==> src/rtl/vga_display_if.sv <==
// Video port bundle between the VGA front-end (master) and the game loop / monitor (slave).
interface vga_display_if;
    logic [3:0]  category;
    logic [9:0]  pixel_x;
    logic [9:0]  pixel_y;
    logic        hsync;
    logic        vsync;
    logic [11:0] rgb;
    logic        frame_tick;

    modport master (
        input  category,
        output pixel_x, pixel_y, hsync, vsync, rgb, frame_tick
    );

    modport slave (
        output category,
        input  pixel_x, pixel_y, hsync, vsync, rgb, frame_tick
    );
endinterface

==> src/rtl/vga_display.sv <==
// 640x480@60 VGA timing from a 100 MHz clock: one pixel per 4 clks, category sampled on phase 2,
// rgb/hsync/vsync registered together 3 clks after pixel_x/pixel_y change; no backpressure.
module vga_display #(
    parameter int unsigned H_VISIBLE  = 640,
    parameter int unsigned H_FRONT    = 16,
    parameter int unsigned H_SYNC     = 96,
    parameter int unsigned H_BACK     = 48,
    parameter int unsigned V_VISIBLE  = 480,
    parameter int unsigned V_FRONT    = 10,
    parameter int unsigned V_SYNC     = 2,
    parameter int unsigned V_BACK     = 33,
    parameter logic [11:0] COLOR_NONE = 12'h000,
    parameter logic [11:0] COLOR_WALL = 12'h888,
    parameter logic [11:0] COLOR_TANK = 12'h0F0,
    parameter logic [11:0] COLOR_ERR  = 12'hF0F
) (
    input  logic          clk_100mhz,
    input  logic          rst,
    vga_display_if.master vga
);

    localparam int unsigned H_TOTAL = H_VISIBLE + H_FRONT + H_SYNC + H_BACK;
    localparam int unsigned V_TOTAL = V_VISIBLE + V_FRONT + V_SYNC + V_BACK;

    localparam logic [9:0] H_LAST   = 10'(H_TOTAL - 1);
    localparam logic [9:0] V_LAST   = 10'(V_TOTAL - 1);
    localparam logic [9:0] H_VIS    = 10'(H_VISIBLE);
    localparam logic [9:0] V_VIS    = 10'(V_VISIBLE);
    localparam logic [9:0] HS_FIRST = 10'(H_VISIBLE + H_FRONT);
    localparam logic [9:0] HS_LAST  = 10'(H_VISIBLE + H_FRONT + H_SYNC - 1);
    localparam logic [9:0] VS_FIRST = 10'(V_VISIBLE + V_FRONT);
    localparam logic [9:0] VS_LAST  = 10'(V_VISIBLE + V_FRONT + V_SYNC - 1);

    logic [1:0]  phase_q, phase_d;
    logic [9:0]  x_q, x_d;
    logic [9:0]  y_q, y_d;
    logic        hsync_q, hsync_d;
    logic        vsync_q, vsync_d;
    logic [11:0] rgb_q, rgb_d;
    logic        render_en;
    logic        video_on;

    function automatic logic [11:0] color(input logic [3:0] cat);
        case (cat)
            4'd0:    color = COLOR_NONE;
            4'd1:    color = COLOR_WALL;
            4'd2:    color = COLOR_TANK;
            default: color = COLOR_ERR;
        endcase
    endfunction

    always_comb begin
        phase_d = phase_q + 2'd1;
        x_d     = x_q;
        y_d     = y_q;
        if (phase_q == 2'd3) begin
            if (x_q == H_LAST) begin
                x_d = '0;
                y_d = (y_q == V_LAST) ? '0 : y_q + 10'd1;
            end else begin
                x_d = x_q + 10'd1;
            end
        end
    end

    // The game loop's category is settled by phase 2, so the render stage only latches then.
    always_comb begin
        render_en = (phase_q == 2'd2);
        video_on  = (x_q < H_VIS) && (y_q < V_VIS);
        rgb_d     = video_on ? color(vga.category) : 12'h000;
        hsync_d   = ~((x_q >= HS_FIRST) && (x_q <= HS_LAST));
        vsync_d   = ~((y_q >= VS_FIRST) && (y_q <= VS_LAST));
    end

    always_ff @(posedge clk_100mhz or posedge rst) begin
        if (rst) begin
            phase_q <= '0;
            x_q     <= '0;
            y_q     <= '0;
            hsync_q <= 1'b1;
            vsync_q <= 1'b1;
            rgb_q   <= '0;
        end else begin
            phase_q <= phase_d;
            x_q     <= x_d;
            y_q     <= y_d;
            if (render_en) begin
                rgb_q   <= rgb_d;
                hsync_q <= hsync_d;
                vsync_q <= vsync_d;
            end
        end
    end

    always_ff @(posedge clk_100mhz) begin
        assert ((H_TOTAL <= 1023) && (V_TOTAL <= 1023))
            else $error("vga_display: timing totals exceed 10-bit counter range");
    end

    // Gated by rst so the tick is low while held in reset yet fires on the first clk after release.
    assign vga.frame_tick = ~rst && (phase_q == 2'd0) && (x_q == 10'd0) && (y_q == 10'd0);
    assign vga.pixel_x    = x_q;
    assign vga.pixel_y    = y_q;
    assign vga.hsync      = hsync_q;
    assign vga.vsync      = vsync_q;
    assign vga.rgb        = rgb_q;

endmodule

==> src/flat_wrapper.sv <==
// flat-port wrapper written by rule: the top's interface ports become plain ports
module vga_display_flat 
#(
    parameter int unsigned H_VISIBLE  = 640,
    parameter int unsigned H_FRONT    = 16,
    parameter int unsigned H_SYNC     = 96,
    parameter int unsigned H_BACK     = 48,
    parameter int unsigned V_VISIBLE  = 480,
    parameter int unsigned V_FRONT    = 10,
    parameter int unsigned V_SYNC     = 2,
    parameter int unsigned V_BACK     = 33,
    parameter logic [11:0] COLOR_NONE = 12'h000,
    parameter logic [11:0] COLOR_WALL = 12'h888,
    parameter logic [11:0] COLOR_TANK = 12'h0F0,
    parameter logic [11:0] COLOR_ERR  = 12'hF0F
)
  (clk_100mhz, rst, vga_category, vga_pixel_x, vga_pixel_y, vga_hsync, vga_vsync, vga_rgb, vga_frame_tick);
  vga_display_if vga_i ();
  input  logic clk_100mhz;
  input  logic rst;
  input wire logic [$bits(vga_i.category)-1:0] vga_category;
  output wire logic [$bits(vga_i.pixel_x)-1:0] vga_pixel_x;
  output wire logic [$bits(vga_i.pixel_y)-1:0] vga_pixel_y;
  output wire logic [$bits(vga_i.hsync)-1:0] vga_hsync;
  output wire logic [$bits(vga_i.vsync)-1:0] vga_vsync;
  output wire logic [$bits(vga_i.rgb)-1:0] vga_rgb;
  output wire logic [$bits(vga_i.frame_tick)-1:0] vga_frame_tick;
  assign vga_i.category = vga_category;
  assign vga_pixel_x = vga_i.pixel_x;
  assign vga_pixel_y = vga_i.pixel_y;
  assign vga_hsync = vga_i.hsync;
  assign vga_vsync = vga_i.vsync;
  assign vga_rgb = vga_i.rgb;
  assign vga_frame_tick = vga_i.frame_tick;
  vga_display #(.H_VISIBLE(H_VISIBLE), .H_FRONT(H_FRONT), .H_SYNC(H_SYNC), .H_BACK(H_BACK), .V_VISIBLE(V_VISIBLE), .V_FRONT(V_FRONT), .V_SYNC(V_SYNC), .V_BACK(V_BACK), .COLOR_NONE(COLOR_NONE), .COLOR_WALL(COLOR_WALL), .COLOR_TANK(COLOR_TANK), .COLOR_ERR(COLOR_ERR)) u_core (.clk_100mhz(clk_100mhz), .rst(rst), .vga(vga_i));
endmodule
==> config.mk <==
export PLATFORM = asap7
export DESIGN_NAME = vga_display_flat
export DESIGN_NICKNAME = d
export VERILOG_FILES = /design/src/rtl/vga_display_if.sv /design/src/rtl/vga_display.sv /design/src/flat_wrapper.sv
export SDC_FILE = /design/constraint.sdc
export NUM_CORES = 1
export LEC_CHECK = 0
export BUFFER_PORTS_ARGS = -buffer_cell BUFx2_ASAP7_75t_R
export CAP_MARGIN = 20
export CELL_PAD_IN_SITES_DETAIL_PLACEMENT = 1
export CELL_PAD_IN_SITES_GLOBAL_PLACEMENT = 1
export CORE_MARGIN = 2.5
export CORE_UTILIZATION = 45
export CORNER = BC
export DETAILED_ROUTE_END_ITERATION = 7
export PLACE_DENSITY = 0.93
export SYNTH_ARGS = -nofsm -noshare
export SYNTH_HDL_FRONTEND = slang
export SYNTH_SLANG_ARGS = --single-unit
==> constraint.sdc <==
# times in ps, capacitances in fF
create_clock -name clk_100mhz -period 380 [get_ports clk_100mhz]
set_input_delay 38 -clock clk_100mhz [delete_from_list [all_inputs] [get_ports clk_100mhz]]
set_output_delay 38 -clock clk_100mhz [all_outputs]
set_load 5 [all_outputs]
# After elaboration in Yosys (flattened, before gate mapping)

Cells that the tools add are included.

Flip-flop bits (word level): 36
Bits of input ports: 6
Output and inout bits: 35
Word-level logic and storage cells: 39

Add/sub/neg operators: 3
$lt $le $gt $ge: 6
Equal/unequal tests: 6
Multiplexer cells: 4
Bitwise gates (word level): 3
Reduce and logical (&&, ||, !) cells: 11

Operator list:

| kind                                                                | number |
|---|---|
| case mux 12 bit (3 select lines)                                    | 1 |
| adder 10 x 1 -> 10 bit (second input constant)                      | 2 |
| == test 10 bit (second input constant)                              | 2 |
| zero test 10 bit                                                    | 2 |
| 2-to-1 mux 10 bit                                                   | 2 |
| 2-to-1 mux 12 bit                                                   | 1 |
| greater-or-equal comparator 10 bit (second input constant)          | 1 |
| greater-or-equal comparator 10 x 9 -> 1 bit (second input constant) | 1 |
| <= comparator 10 bit (second input constant)                        | 1 |
| <= comparator 10 x 9 -> 1 bit (second input constant)               | 1 |
| less-than comparator 10 bit (second input constant)                 | 1 |
| less-than comparator 10 x 9 -> 1 bit (second input constant)        | 1 |
| logical AND 1 bit                                                   | 6 |
| == test 2 bit (second input constant)                               | 2 |
| == test 4 x 1 -> 1 bit (second input constant)                      | 1 |
| == test 4 x 2 -> 1 bit (second input constant)                      | 1 |
| zero test 4 bit                                                     | 1 |
| inverter 1 bit                                                      | 3 |
| adder 2 x 1 -> 2 bit (second input constant)                        | 1 |
| zero test 2 bit                                                     | 1 |
| AND reduction 2 bit                                                 | 1 |

# Depth between registers and ports, before layout

Gate-level depths: netlist of the first run.

Depth in word-level cells: 4
Mapped depth: 6
Depth with buffers taken out: 4

# Worst setup path before layout of the first run

OpenSTA, ideal clock, no wires.

Path kind: reg2reg
Start: register u_core.phase_q[0]
End: register u_core.y_q[2], in the netlist u_core.vga.pixel_y[2]
Setup time: 15.5 ps
Data arrival time: 198.9 ps
Required time: 364.5 ps
Setup slack: 165.6 ps
Cell stages (with the launch flop): 7
Buffers on the path: 2
Period minus slack after synthesis: 214.4 ps
Cells stage by stage: DFFASRHQNx1 -> BUFx6f -> OR5x2 -> OR4x2 -> BUFx8 -> OR3x1 -> OAI21x1

Cells in the longest elaborated chain, start to end: 2

RTL lines:

| element                       | RTL line          | RTL |
|---|---|---|
| start: declaration            | vga_display.sv:34 | `logic [1:0] phase_q, phase_d;` |
| start signal: assignment      | vga_display.sv:84 | `phase_q <= phase_d;` |
| == test 2 bit                 | vga_display.sv:56 | `if (phase_q == 2'd3) begin` |
| AND reduction 2 bit (no line) | -                 |  |
| end signal: assignment        | vga_display.sv:86 | `y_q <= y_d;` |
| end: declaration              | vga_display.sv:36 | `logic [9:0] y_q, y_d;` |

No other way between the ends.
A chain may end at the register's enable or synchronous reset.

# Worst setup path in the final report of the first run

Start: register u_core.y_q[0], in the netlist u_core.vga.pixel_y[0]
End: output port vga_frame_tick

Cells in the longest elaborated chain, start to end: 2

RTL lines:

| element           | RTL line           | RTL |
|---|---|---|
| zero test 10 bit  | vga_display.sv:101 | `assign vga.frame_tick = ~rst && (phase_q == 2'd0) && (x_q == 10'd0) && (y_q == 10'd0);` |
| logical AND 1 bit | vga_display.sv:101 |  |
| end: declaration  | flat_wrapper.sv:27 | `output wire logic [$bits(vga_i.frame_tick)-1:0] vga_frame_tick;` |

No other way between the ends.

==> Implementation_results.wiki, run 1 <==
{| class="wikitable"
! Metric !! Value
|-
| Outcome || finished, final reports clean
|-
| Arrival @ worst endpoint || 231 ps
|-
| Largest driver fanout on the critical path || 6
|-
| Sink count of the clock tree || 28
|-
| Capture endpoint of the worst hold path || u_core.vga.rgb[6]$_DFFE_PP0P_
|-
| Slack of the worst reg-to-reg path || 138 ps
|-
| Count of mapped cells out of synthesis || 158
|-
| Share of Yosys cell area claimed by the top area cell type || 46.40%
|-
| Wire length of the first global-routing pass || 809 um
|-
| Most used cells in the layout excluding fill and tap cells || BUFx2 (43), INVx1 (31), DFFASRHQNx1 (28), TIEHIx1 (28), OR3x1 (14)
|-
| Class of the most critical hold timing path || in2reg
|-
| Clock transition time at the flip-flop clock pins of the worst setup and hold paths || 34 ps
|-
| Estimated wirelength of the detail-placed design || 411.1 um
|-
| Worst r2r src || u_core.phase_q[0]$_DFF_PP0_
|-
| Setup repair after global routing missed its margin || false
|-
| Leakage component of the power || 14.17 nW
|-
| Number of resized instances in the post-cts repair step || 0
|-
| CP startpoint kind || register
|-
| Number of library cell types mapped by synthesis || 32
|-
| CP Capture Type || output pin
|-
| DIE WIDTH || 12.13 um
|-
| Initial core utilization || 47.91%
|-
| Final core utilization || 58.50%
|-
| Height of the chip || 12.13 um
|-
| Least-Margin Pin Slew || 69.92 ps
|-
| Commonest non-fill, non-tap cell in the layout || BUFx2
|-
| Avg Vias per Cell || 6.000
|-
| Detail-routed net length per standard cell || 1.870 um
|-
| Number of slew-limit violations in the final report || 0
|-
| Number of buffers added by the clock tree synthesis step || 3
|-
| Number of endpoints failing setup at the final stage || 0
|-
| Num rows || 25
|-
| Worst r2r path cells || 4
|-
| Layout net count || 226
|-
| Worst voltage drop across the vdd grid || 0.001325 V
|-
| Clock Skew || 3.556 ps
|-
| Setup slack after layout || 110.7 ps
|-
| Total of warnings raised by yosys || 1
|-
| Cell with the biggest individual delay on the critical path || DFFASRHQNx1
|-
| Count of hold-fix buffers inserted at cts || 0
|-
| Biggest area consumer among synthesized cells || DFFASRHQNx1
|-
| Ant diodes || 0
|-
| Pwr/cell area || 5077 nW/um^2
|-
| Area enclosed by the die boundary || 147.1 um^2
|-
| Hold_sp || vga_category[1]
|-
| Largest cells by area after synthesis || DFFASRHQNx1 (46%), XNOR2x2 (6.3%), INVx1 (5.9%), OR3x1 (5.4%), XNOR2x1 (3.1%)
|-
| Max capacitance violation total || 0
|-
| Post-synthesis cell area || 22.88 um^2
|-
| CP peak stage delay || 65 ps
|-
| Proportion of layout cells with a drive suffix above 1 || 34.25%
|-
| Type of the worst setup path || reg2out
|-
| Pin count of the biggest net entering global routing || 30
|-
| Final critical-path required period || 269.3 ps
|-
| Flip-flop and latch count after synthesis || 28
|-
| Tot GR Track Use || 4.214%
|-
| I/O pin cnt || 41
|-
| Clock tree from TritonCTS || built
|-
| Total congestion overflow after global routing || 0
|-
| Library cell appearing most often on the critical path || AND4x1
|-
| Highest attainable clock frequency || 3713 MHz
|-
| Number of design-rule violations left by the first detailed-router iteration || 51
|-
| Sequential-to-total area share from yosys stat || 46.40%
|-
| CTS H-Tree Depth || 1
|-
| Worst-path cell chain || AND4x1 -> AND2x2 -> AND4x1 -> AND5x1 -> BUFx2
|-
| CP required || 342 ps
|-
| DRT Wirelength || 503 um
|-
| Number of input and output port buffers inserted || 40
|-
| CORE AREA || 47.75 um^2
|-
| Period utilization || 70.88%
|-
| Weighted congestion reported at the end of routability-driven placement || 0.5110
|-
| Routed vias || 1,614
|-
| Post-detailed-route DRC marker count || 0
|-
| Root Driver || BUFx2
|-
| Synthesized area divided by synthesized cell count || 0.1448 um^2
|-
| Worst slew margin relative to its limit || 78.15%
|-
| Worst skew pair latency || 39 ps
|-
| Final-layout setup total negative slack || 0 ps
|-
| Final-report hold violation count || 0
|-
| Vias in the first global route || 1,550
|-
| Number of setup buffers added after CTS || 0
|-
| Setup slack after placement || 141.6 ps
|-
| Area growth, synth to finish || 22.12%
|-
| First drt pass iteration count || 4
|-
| Capturing point of the worst reg2reg path || u_core.vga.pixel_y[7]$_DFFE_PP0P_
|-
| Final antenna-violating net count || 0
|-
| Depth of the worst hold-timing path || 2
|-
| Maximum clock insertion buffer count || 2
|}
-- registers in the layout, summed over array words and instances, names as in the netlist --
signal / cells
u_core.phase_q: 2
u_core.vga.hsync: 1
u_core.vga.pixel_x: 10
u_core.vga.pixel_y: 10
u_core.vga.rgb: 4
u_core.vga.vsync: 1
-- worst max-delay path by stage --
stage / startpoint / endpoint / slack (ps) / cells after the start
2_1_floorplan: u_core.phase_q[0]$_DFF_PP0_ / u_core.vga.pixel_y[2]$_DFFE_PP0P_ / 166 / 6
3_3_place_gp: u_core.phase_q[0]$_DFF_PP0_ / u_core.vga.pixel_y[7]$_DFFE_PP0P_ / 145 / 4
3_5_place_dp: u_core.phase_q[0]$_DFF_PP0_ / u_core.vga.pixel_y[7]$_DFFE_PP0P_ / 142 / 4
4_1_cts: u_core.vga.pixel_y[0]$_DFFE_PP0P_ / vga_frame_tick / 111 / 5
5_1_grt: u_core.vga.pixel_y[0]$_DFFE_PP0P_ / vga_frame_tick / 105 / 5
6_report: u_core.vga.pixel_y[0]$_DFFE_PP0P_ / vga_frame_tick / 111 / 5
-- Yosys cell counts --
cell and n:
AO22x1 2, INVx1 31, NOR3x1 1, NOR2x1 2, OA21x2 1, DFFASRHQNx1 28, TIEHIx1 1, BUFx2 9
OR5x1 1, OR4x2 1, AND3x1 4, AND5x1 3, NAND2x1 1, OR2x2 7, OAI21x1 4, OR3x1 14
AO22x2 1, NAND3x1 2, OR4x1 4, NOR2x2 2, AO32x1 3, OR5x2 1, AND2x2 5, OR3x2 1
AOI21x1 3, BUFx6f 1, BUFx8 1, AO21x1 4, AND4x1 5, XOR2x2 2, XNOR2x2 9, XNOR2x1 4
-- critical path, delay by kind of cell (launching register included) --
| family | cells | cell delay, ps |
|---|---|---|
| simple gates | 4 | 104 |
| buf+inv | 1 | 21 |
| flops | 1 | 65 |
-- cells by family (layout without fill, tap and decap cells) --
logic type,count (synthesis),after routing,share of synthesized area [%]
flip-flops,28,28,46.40
other,1,28,0.1912
XOR/XNOR,15,15,10.77
buffers and inverters,42,76,10.20
AND/OR/NAND/NOR,54,54,23.58
AO/OA/AOI/OAI,18,18,8.859
-- through the flow --
stage	std cells	power (mW)	area, um^2	hold slack [ps]
3_5_place_dp	265	0.08816	27.54	46.06
3_3_place_gp	265	0.08798	27.54	46.23
5_1_grt	269	0.1457	27.94	12.13
2_1_floorplan	185	0.08444	24.06	31.79
6_report	269	0.1418	27.94	13.35
4_1_cts	269	0.1424	27.94	13.30
-- final cells by class --
cell class | instances | area (um^2)
multi-input combinational | 87 | 9.885
sequential | 28 | 10.61
fill | 367 | 19.81
timing repair buffer | 41 | 3.003
clock buffer | 4 | 0.3937
tie | 28 | 1.225
tap | 50 | 1.458
inverter | 31 | 1.356
-- layer usage --
layer	up-vias	routed length (um)	track usage (%)
M2	888	183	8.967
M7	-	0	0
M6	0	0	0
M5	0	20	1.146
M1	604	-	-
M3	103	239	8.181
M4	19	60	2.246
-- report_power, final --
| group | internal (mW) | switching (mW) |
|---|---|---|
| clock network | 0.0228 | 0.0333 |
| registers | 0.0699 | 0.000190 |
| logic | 0.00453 | 0.0112 |
| total | 0.0972 | 0.0446 |
No activity file was read; power rests on OpenSTA's default activity.
==> run 2, diff against run 1 <==
CORE_UTILIZATION = 39   (was 45)
PLACE_DENSITY = 0.86   (was 0.93)
clock period = 220 ps   (was 380 ps; I/O delays follow)
==> Implementation_results.wiki, run 2 (same netlist as run 1, synthesis figures left out) <==
{| class="wikitable"
! Metric !! Value
|-
| Instance area after placement || 28.80 um^2
|-
| Number of endpoints failing setup at the final stage || 1
|-
| Ant diodes || 0
|-
| Number of input and output port buffers inserted || 40
|-
| Library cell appearing most often on the critical path || AND4x1
|-
| Num rows || 27
|-
| M2 demand-to-capacity share in global routing || 8.392%
|-
| Class of the most critical hold timing path || in2async
|-
| Max capacitance violation total || 0
|-
| Worst skew pair latency || 40 ps
|-
| I/O pin cnt || 41
|-
| CP required || 198 ps
|-
| CTS H-Tree Depth || 1
|-
| Final antenna-violating net count || 0
|-
| Most used cells in the layout excluding fill and tap cells || BUFx2 (43), INVx1 (31), DFFASRHQNx1 (28), TIEHIx1 (28), BUFx3 (23)
|-
| Clock Skew || 4.394 ps
|-
| Sink count of the clock tree || 28
|-
| Estimated wirelength of the detail-placed design || 447.7 um
|-
| Root Driver || BUFx2
|-
| Grt M3 use || 8.167%
|-
| Largest driver fanout on the critical path || 2
|-
| Least-Margin Pin Slew || 66.75 ps
|-
| Setup repair after global routing missed its margin || true
|-
| Layout net count || 248
|-
| Post-detailed-route DRC marker count || 0
|-
| Leakage component of the power || 17.29 nW
|-
| CP peak stage delay || 48 ps
|-
| DRT Wirelength || 554 um
|-
| GR Util M4 || 2.369%
|-
| CP Capture Type || output pin
|-
| Failing checks || negative setup slack
|-
| Tot GR Track Use || 4.112%
|-
| Final-report hold violation count || 0
|-
| Arrival @ worst endpoint || 200 ps
|-
| DIE WIDTH || 12.66 um
|-
| Weighted congestion reported at the end of routability-driven placement || 0.5137
|-
| Wire length of the first global-routing pass || 858 um
|-
| Detail-routed net length per standard cell || 1.878 um
|-
| Vias in the first global route || 1,646
|-
| Period utilization || 100.8%
|-
| Post-route standard cell area excluding fillers || 29.87 um^2
|-
| Clock transition time at the flip-flop clock pins of the worst setup and hold paths || 36 ps
|-
| Final critical-path required period || 221.7 ps
|-
| Cell with the biggest individual delay on the critical path || DFFASRHQNx1
|-
| Setup slack after layout || -1.743 ps
|-
| Area growth, synth to finish || 30.59%
|-
| Worst slew margin relative to its limit || 79.14%
|-
| First drt pass iteration count || 4
|-
| Worst voltage drop across the vdd grid || 0.002882 V
|-
| Initial core utilization || 41.21%
|-
| Pwr/cell area || 7696 nW/um^2
|-
| Number of slew-limit violations in the final report || 0
|-
| CP startpoint kind || register
|-
| Number of buffers added by the clock tree synthesis step || 3
|-
| Number of inserted filler cells in the final layout || 414
|-
| Clock tree from TritonCTS || built
|-
| Avg Vias per Cell || 5.766
|-
| Maximum clock insertion buffer count || 2
|-
| Type of the worst setup path || reg2out
|-
| Highest attainable clock frequency || 4510 MHz
|-
| Commonest non-fill, non-tap cell in the layout || BUFx2
|-
| Proportion of layout cells with a drive suffix above 1 || 40.25%
|-
| Busiest metal layer after global routing || M2
|-
| Height of the chip || 12.66 um
|-
| Worst-path cell chain || AND4x1 -> AND2x2 -> AND4x1 -> AND5x1 -> BUFx3
|-
| Total congestion overflow after global routing || 0
|-
| Outcome || finished, violations left
|-
| Routed vias || 1,701
|-
| Setup slack after placement || 17.06 ps
|-
| Area enclosed by the die boundary || 160.2 um^2
|-
| Number of design-rule violations left by the first detailed-router iteration || 43
|-
| CORE AREA || 55.51 um^2
|-
| Pin count of the biggest net entering global routing || 29
|}
-- run 2: worst paths after layout --
path	startpoint	endpoint	slack, ps	depth (start not counted)
worst max-delay path	u_core.vga.pixel_y[8]$_DFFE_PP0P_	vga_frame_tick	-2	5
worst min-delay path	rst	u_core.vga.pixel_y[4]$_DFFE_PP0P_	5	3
worst max register to register	u_core.vga.pixel_x[1]$_DFFE_PP0P_	u_core.vga.pixel_y[9]$_DFFE_PP0P_	11	5
worst min register to register	u_core.vga.pixel_y[2]$_DFFE_PP0P_	u_core.vga.pixel_y[2]$_DFFE_PP0P_	47	1
max in group asynchronous	rst	u_core.vga.hsync$_DFFE_PP1P_	174	3
min in group clk_100mhz	vga_category[2]	u_core.vga.rgb[3]$_DFFE_PP0P_	8	3
-- run 2: per-layer routing --
| layer | share of wire (%) | vias to the layer above | wire length (um) |
|---|---|---|---|
| M1 | - | 647 | - |
| M2 | 35 | 933 | 196 |
| M3 | 48 | 100 | 267 |
| M4 | 13 | 21 | 71 |
| M5 | 3.4 | 0 | 19 |
| M6 | 0 | 0 | 0 |
| M7 | 0 | - | 0 |
-- run 2: timing repair --
action	in CTS	in global routing
setup buffers	7	1
cloned	0	0
resized for setup	1	0
hold buffers	1	0
pin swaps	3	1
hold endpoints to repair	1	0
endpoints found under the setup margin	1	1
-- run 2: power breakdown --
part | leakage (nW) | internal, mW | switching (mW)
Sequential | 3.02 | 0.121 | 0.000336
Clock | 0.179 | 0.0216 | 0.0595
Combinational | 14.1 | 0.00811 | 0.0196
-- run 2: cell type report --
| class | count | area (um^2) | share of cell area [%] |
|---|---|---|---|
| sequential | 28 | 10.61 | 35.53 |
| multi-input combinational | 87 | 9.885 | 33.09 |
| timing repair buffer | 63 | 4.928 | 16.50 |
| tap | 54 | 1.575 | 5.271 |
| inverter | 31 | 1.356 | 4.539 |
| tie | 28 | 1.225 | 4.100 |
| clock buffer | 3 | 0.2187 | 0.7321 |
| clock inverter | 1 | 0.07290 | 0.2440 |
-- run 2: per-stage QoR --
step | util [%] | TNS [ps] | std cells | total power, mW | hold slack (ps)
floorplan | - | 0 | 185 | 0.1458 | 26.55
global placement | 51.88 | 0 | 282 | 0.1521 | 41.82
detailed placement | 51.88 | 0 | 282 | 0.1523 | 42.55
CTS | 53.66 | -1.722 | 294 | 0.2312 | 5.943
global route | 53.82 | -7.170 | 295 | 0.2369 | 4.857
finish | 53.82 | -1.743 | 295 | 0.2299 | 4.695
-- run 2: worst max-delay path, delay by kind of cell (launching register included) --
| family | cells | cell delay (ps) |
|---|---|---|
| simple gates | 4 | 92 |
| flops | 1 | 48 |
| buf+inv | 1 | 18 |
==> run 3, diff against run 2 <==
CORE_MARGIN = 1   (was 2.5)
CTS_BUF_LIST = BUFx16f_ASAP7_75t_R   (was default)
==> Implementation_results.wiki, run 3 (same netlist as run 1, synthesis figures left out) <==
{| class="wikitable"
! Metric !! Value
|-
| Sequential Area || 10.61 um^2
|-
| Worst voltage drop across the vdd grid || 0.004378 V
|-
| Arrival @ worst endpoint || 193 ps
|-
| Tot GR Track Use || 6.511%
|-
| Pwr/cell area || 11,500 nW/um^2
|-
| Cell with the biggest individual delay on the critical path || DFFASRHQNx1
|-
| Post-route standard cell area excluding fillers || 29.89 um^2
|-
| Total routed wire length on the M2 layer || 184 um
|-
| Period utilization || 97.85%
|-
| Ant diodes || 0
|-
| Detail-routed net length per standard cell || 1.611 um
|-
| CP startpoint kind || register
|-
| Leakage component of the power || 16.92 nW
|-
| Final cell count without fillers || 288
|-
| Weighted congestion reported at the end of routability-driven placement || 0.5117
|-
| M4 Wirelength || 40 um
|-
| CP peak stage delay || 43 ps
|-
| Proportion of layout cells with a drive suffix above 1 || 37.93%
|-
| Vias in the first global route || 1,604
|-
| Instance area after placement || 28.59 um^2
|-
| Root Driver || BUFx16f
|-
| Final-layout setup total negative slack || 0 ps
|-
| DIE WIDTH || 9.658 um
|-
| Clock transition time at the flip-flop clock pins of the worst setup and hold paths || 10 ps
|-
| Tot Pwr || 0.3437 mW
|-
| Number of endpoints failing setup at the final stage || 0
|-
| Critical path's top delay family || simple AND/OR/NAND/NOR gates
|-
| Avg Vias per Cell || 5.722
|-
| Multi-input combinational cell area || 9.885 um^2
|-
| Count of hold-fix buffers inserted at cts || 0
|-
| Commonest non-fill, non-tap cell in the layout || BUFx2
|-
| Worst slew margin relative to its limit || 78.70%
|-
| DRT Wirelength || 464 um
|-
| Num rows || 28
|-
| Post-detailed-route DRC marker count || 0
|-
| Estimated wirelength of the detail-placed design || 373.4 um
|-
| Setup repair after global routing missed its margin || false
|-
| Maximum clock insertion buffer count || 2
|-
| Max capacitance violation total || 0
|-
| I/O pin cnt || 41
|-
| Clock tree from TritonCTS || built
|-
| Sink count of the clock tree || 28
|-
| Largest driver fanout on the critical path || 2
|-
| Number of input and output port buffers inserted || 40
|-
| Number of design-rule violations left by the first detailed-router iteration || 26
|-
| CTS H-Tree Depth || 1
|-
| Most used cells in the layout excluding fill and tap cells || BUFx2 (39), INVx1 (31), DFFASRHQNx1 (28), TIEHIx1 (28), BUFx3 (15)
|-
| Class of the most critical hold timing path || in2reg
|-
| Library cell appearing most often on the critical path || AND4x1
|-
| Final-report hold violation count || 0
|-
| Type of the worst setup path || reg2out
|-
| Least-Margin Pin Slew || 68.17 ps
|-
| Number of buffers added by the clock tree synthesis step || 3
|-
| Total M3 wirelength after detailed routing || 221 um
|-
| Number of inserted filler cells in the final layout || 407
|-
| Pin count of the biggest net entering global routing || 29
|-
| Layout net count || 239
|-
| Highest attainable clock frequency || 4645 MHz
|-
| Worst-path cell chain || AND4x1 -> AND2x2 -> AND4x1 -> AND5x1 -> BUFx3
|-
| Placed cells || 281
|-
| CP Buf/Inv Count || 1
|-
| Clock Skew || 2.064 ps
|-
| Worst skew pair latency || 30 ps
|-
| First drt pass iteration count || 3
|-
| Final antenna-violating net count || 0
|-
| CP Capture Type || output pin
|-
| Final critical-path required period || 215.3 ps
|-
| Initial core utilization || 39.74%
|-
| Outcome || finished, final reports clean
|-
| CORE AREA || 57.56 um^2
|-
| Area enclosed by the die boundary || 93.28 um^2
|-
| Wire length of the first global-routing pass || 758 um
|-
| Area growth, synth to finish || 30.66%
|-
| Height of the chip || 9.658 um
|-
| Routed vias || 1,648
|-
| Total congestion overflow after global routing || 0
|-
| Number of slew-limit violations in the final report || 0
|-
| CP required || 198 ps
|}
run 3: timing repair:
action	CTS	global route
setup endpoints to repair	1	1
resized for setup	0	1
pin swaps	0	1
endpoints found under the hold margin	0	0
setup buffers	3	0
run 3: final timing paths:
check	from	slack (ps)	depth (start not counted)	end
min	vga_category[1]	12	2	u_core.vga.rgb[6]$_DFFE_PP0P_
max	u_core.vga.pixel_y[6]$_DFFE_PP0P_	5	5	vga_frame_tick
min in group asynchronous	rst	21	3	u_core.vga.pixel_y[5]$_DFFE_PP0P_
max in group asynchronous	rst	161	3	u_core.vga.hsync$_DFFE_PP1P_
max reg2reg	u_core.vga.pixel_x[1]$_DFFE_PP0P_	18	5	u_core.vga.pixel_y[0]$_DFFE_PP0P_
min reg2reg	u_core.vga.rgb[7]$_DFFE_PP0P_	47	2	u_core.vga.rgb[7]$_DFFE_PP0P_
run 3: area by class of cell:
| type | count | share of cell area, % |
|---|---|---|
| Inverter | 31 | 4.537 |
| Sequential cell | 28 | 35.51 |
| Tap cell | 56 | 5.463 |
| Clock inverter | 1 | 0.1951 |
| Tie cell | 28 | 4.098 |
| Multi-Input combinational cell | 87 | 33.07 |
| Clock buffer | 3 | 3.220 |
| Timing Repair Buffer | 54 | 13.90 |
run 3: where the power goes:
| group | internal, mW | switching, mW | total [mW] |
|---|---|---|---|
| combinational | 0.00781 | 0.0192 | 0.0270 |
| clock | 0.126 | 0.0678 | 0.194 |
| sequential | 0.122 | 0.000336 | 0.123 |
| total | 0.256 | 0.0873 | 0.344 |
run 3: per-layer routing:
layer | vias up | global-route usage (%) | share of wire (%)
M7 | - | 0 | 0
M6 | 0 | 0 | 0
M5 | 0 | 2.460 | 3.7
M4 | 17 | 1.497 | 8.6
M3 | 86 | 13.16 | 48
M2 | 916 | 14.61 | 40
M1 | 629 | - | -
run 3: through the flow:
stage | util (%) | hold slack [ps] | setup WS, ps
after floorplan | - | 26.55 | 5.631
final | 51.93 | 11.99 | 4.732
after detailed placement | 49.67 | 42.44 | 20.00
after CTS | 51.90 | 10.73 | 1.816
after global routing | 51.93 | 10.75 | 0.6335
after global placement | 49.67 | 42.13 | 23.94
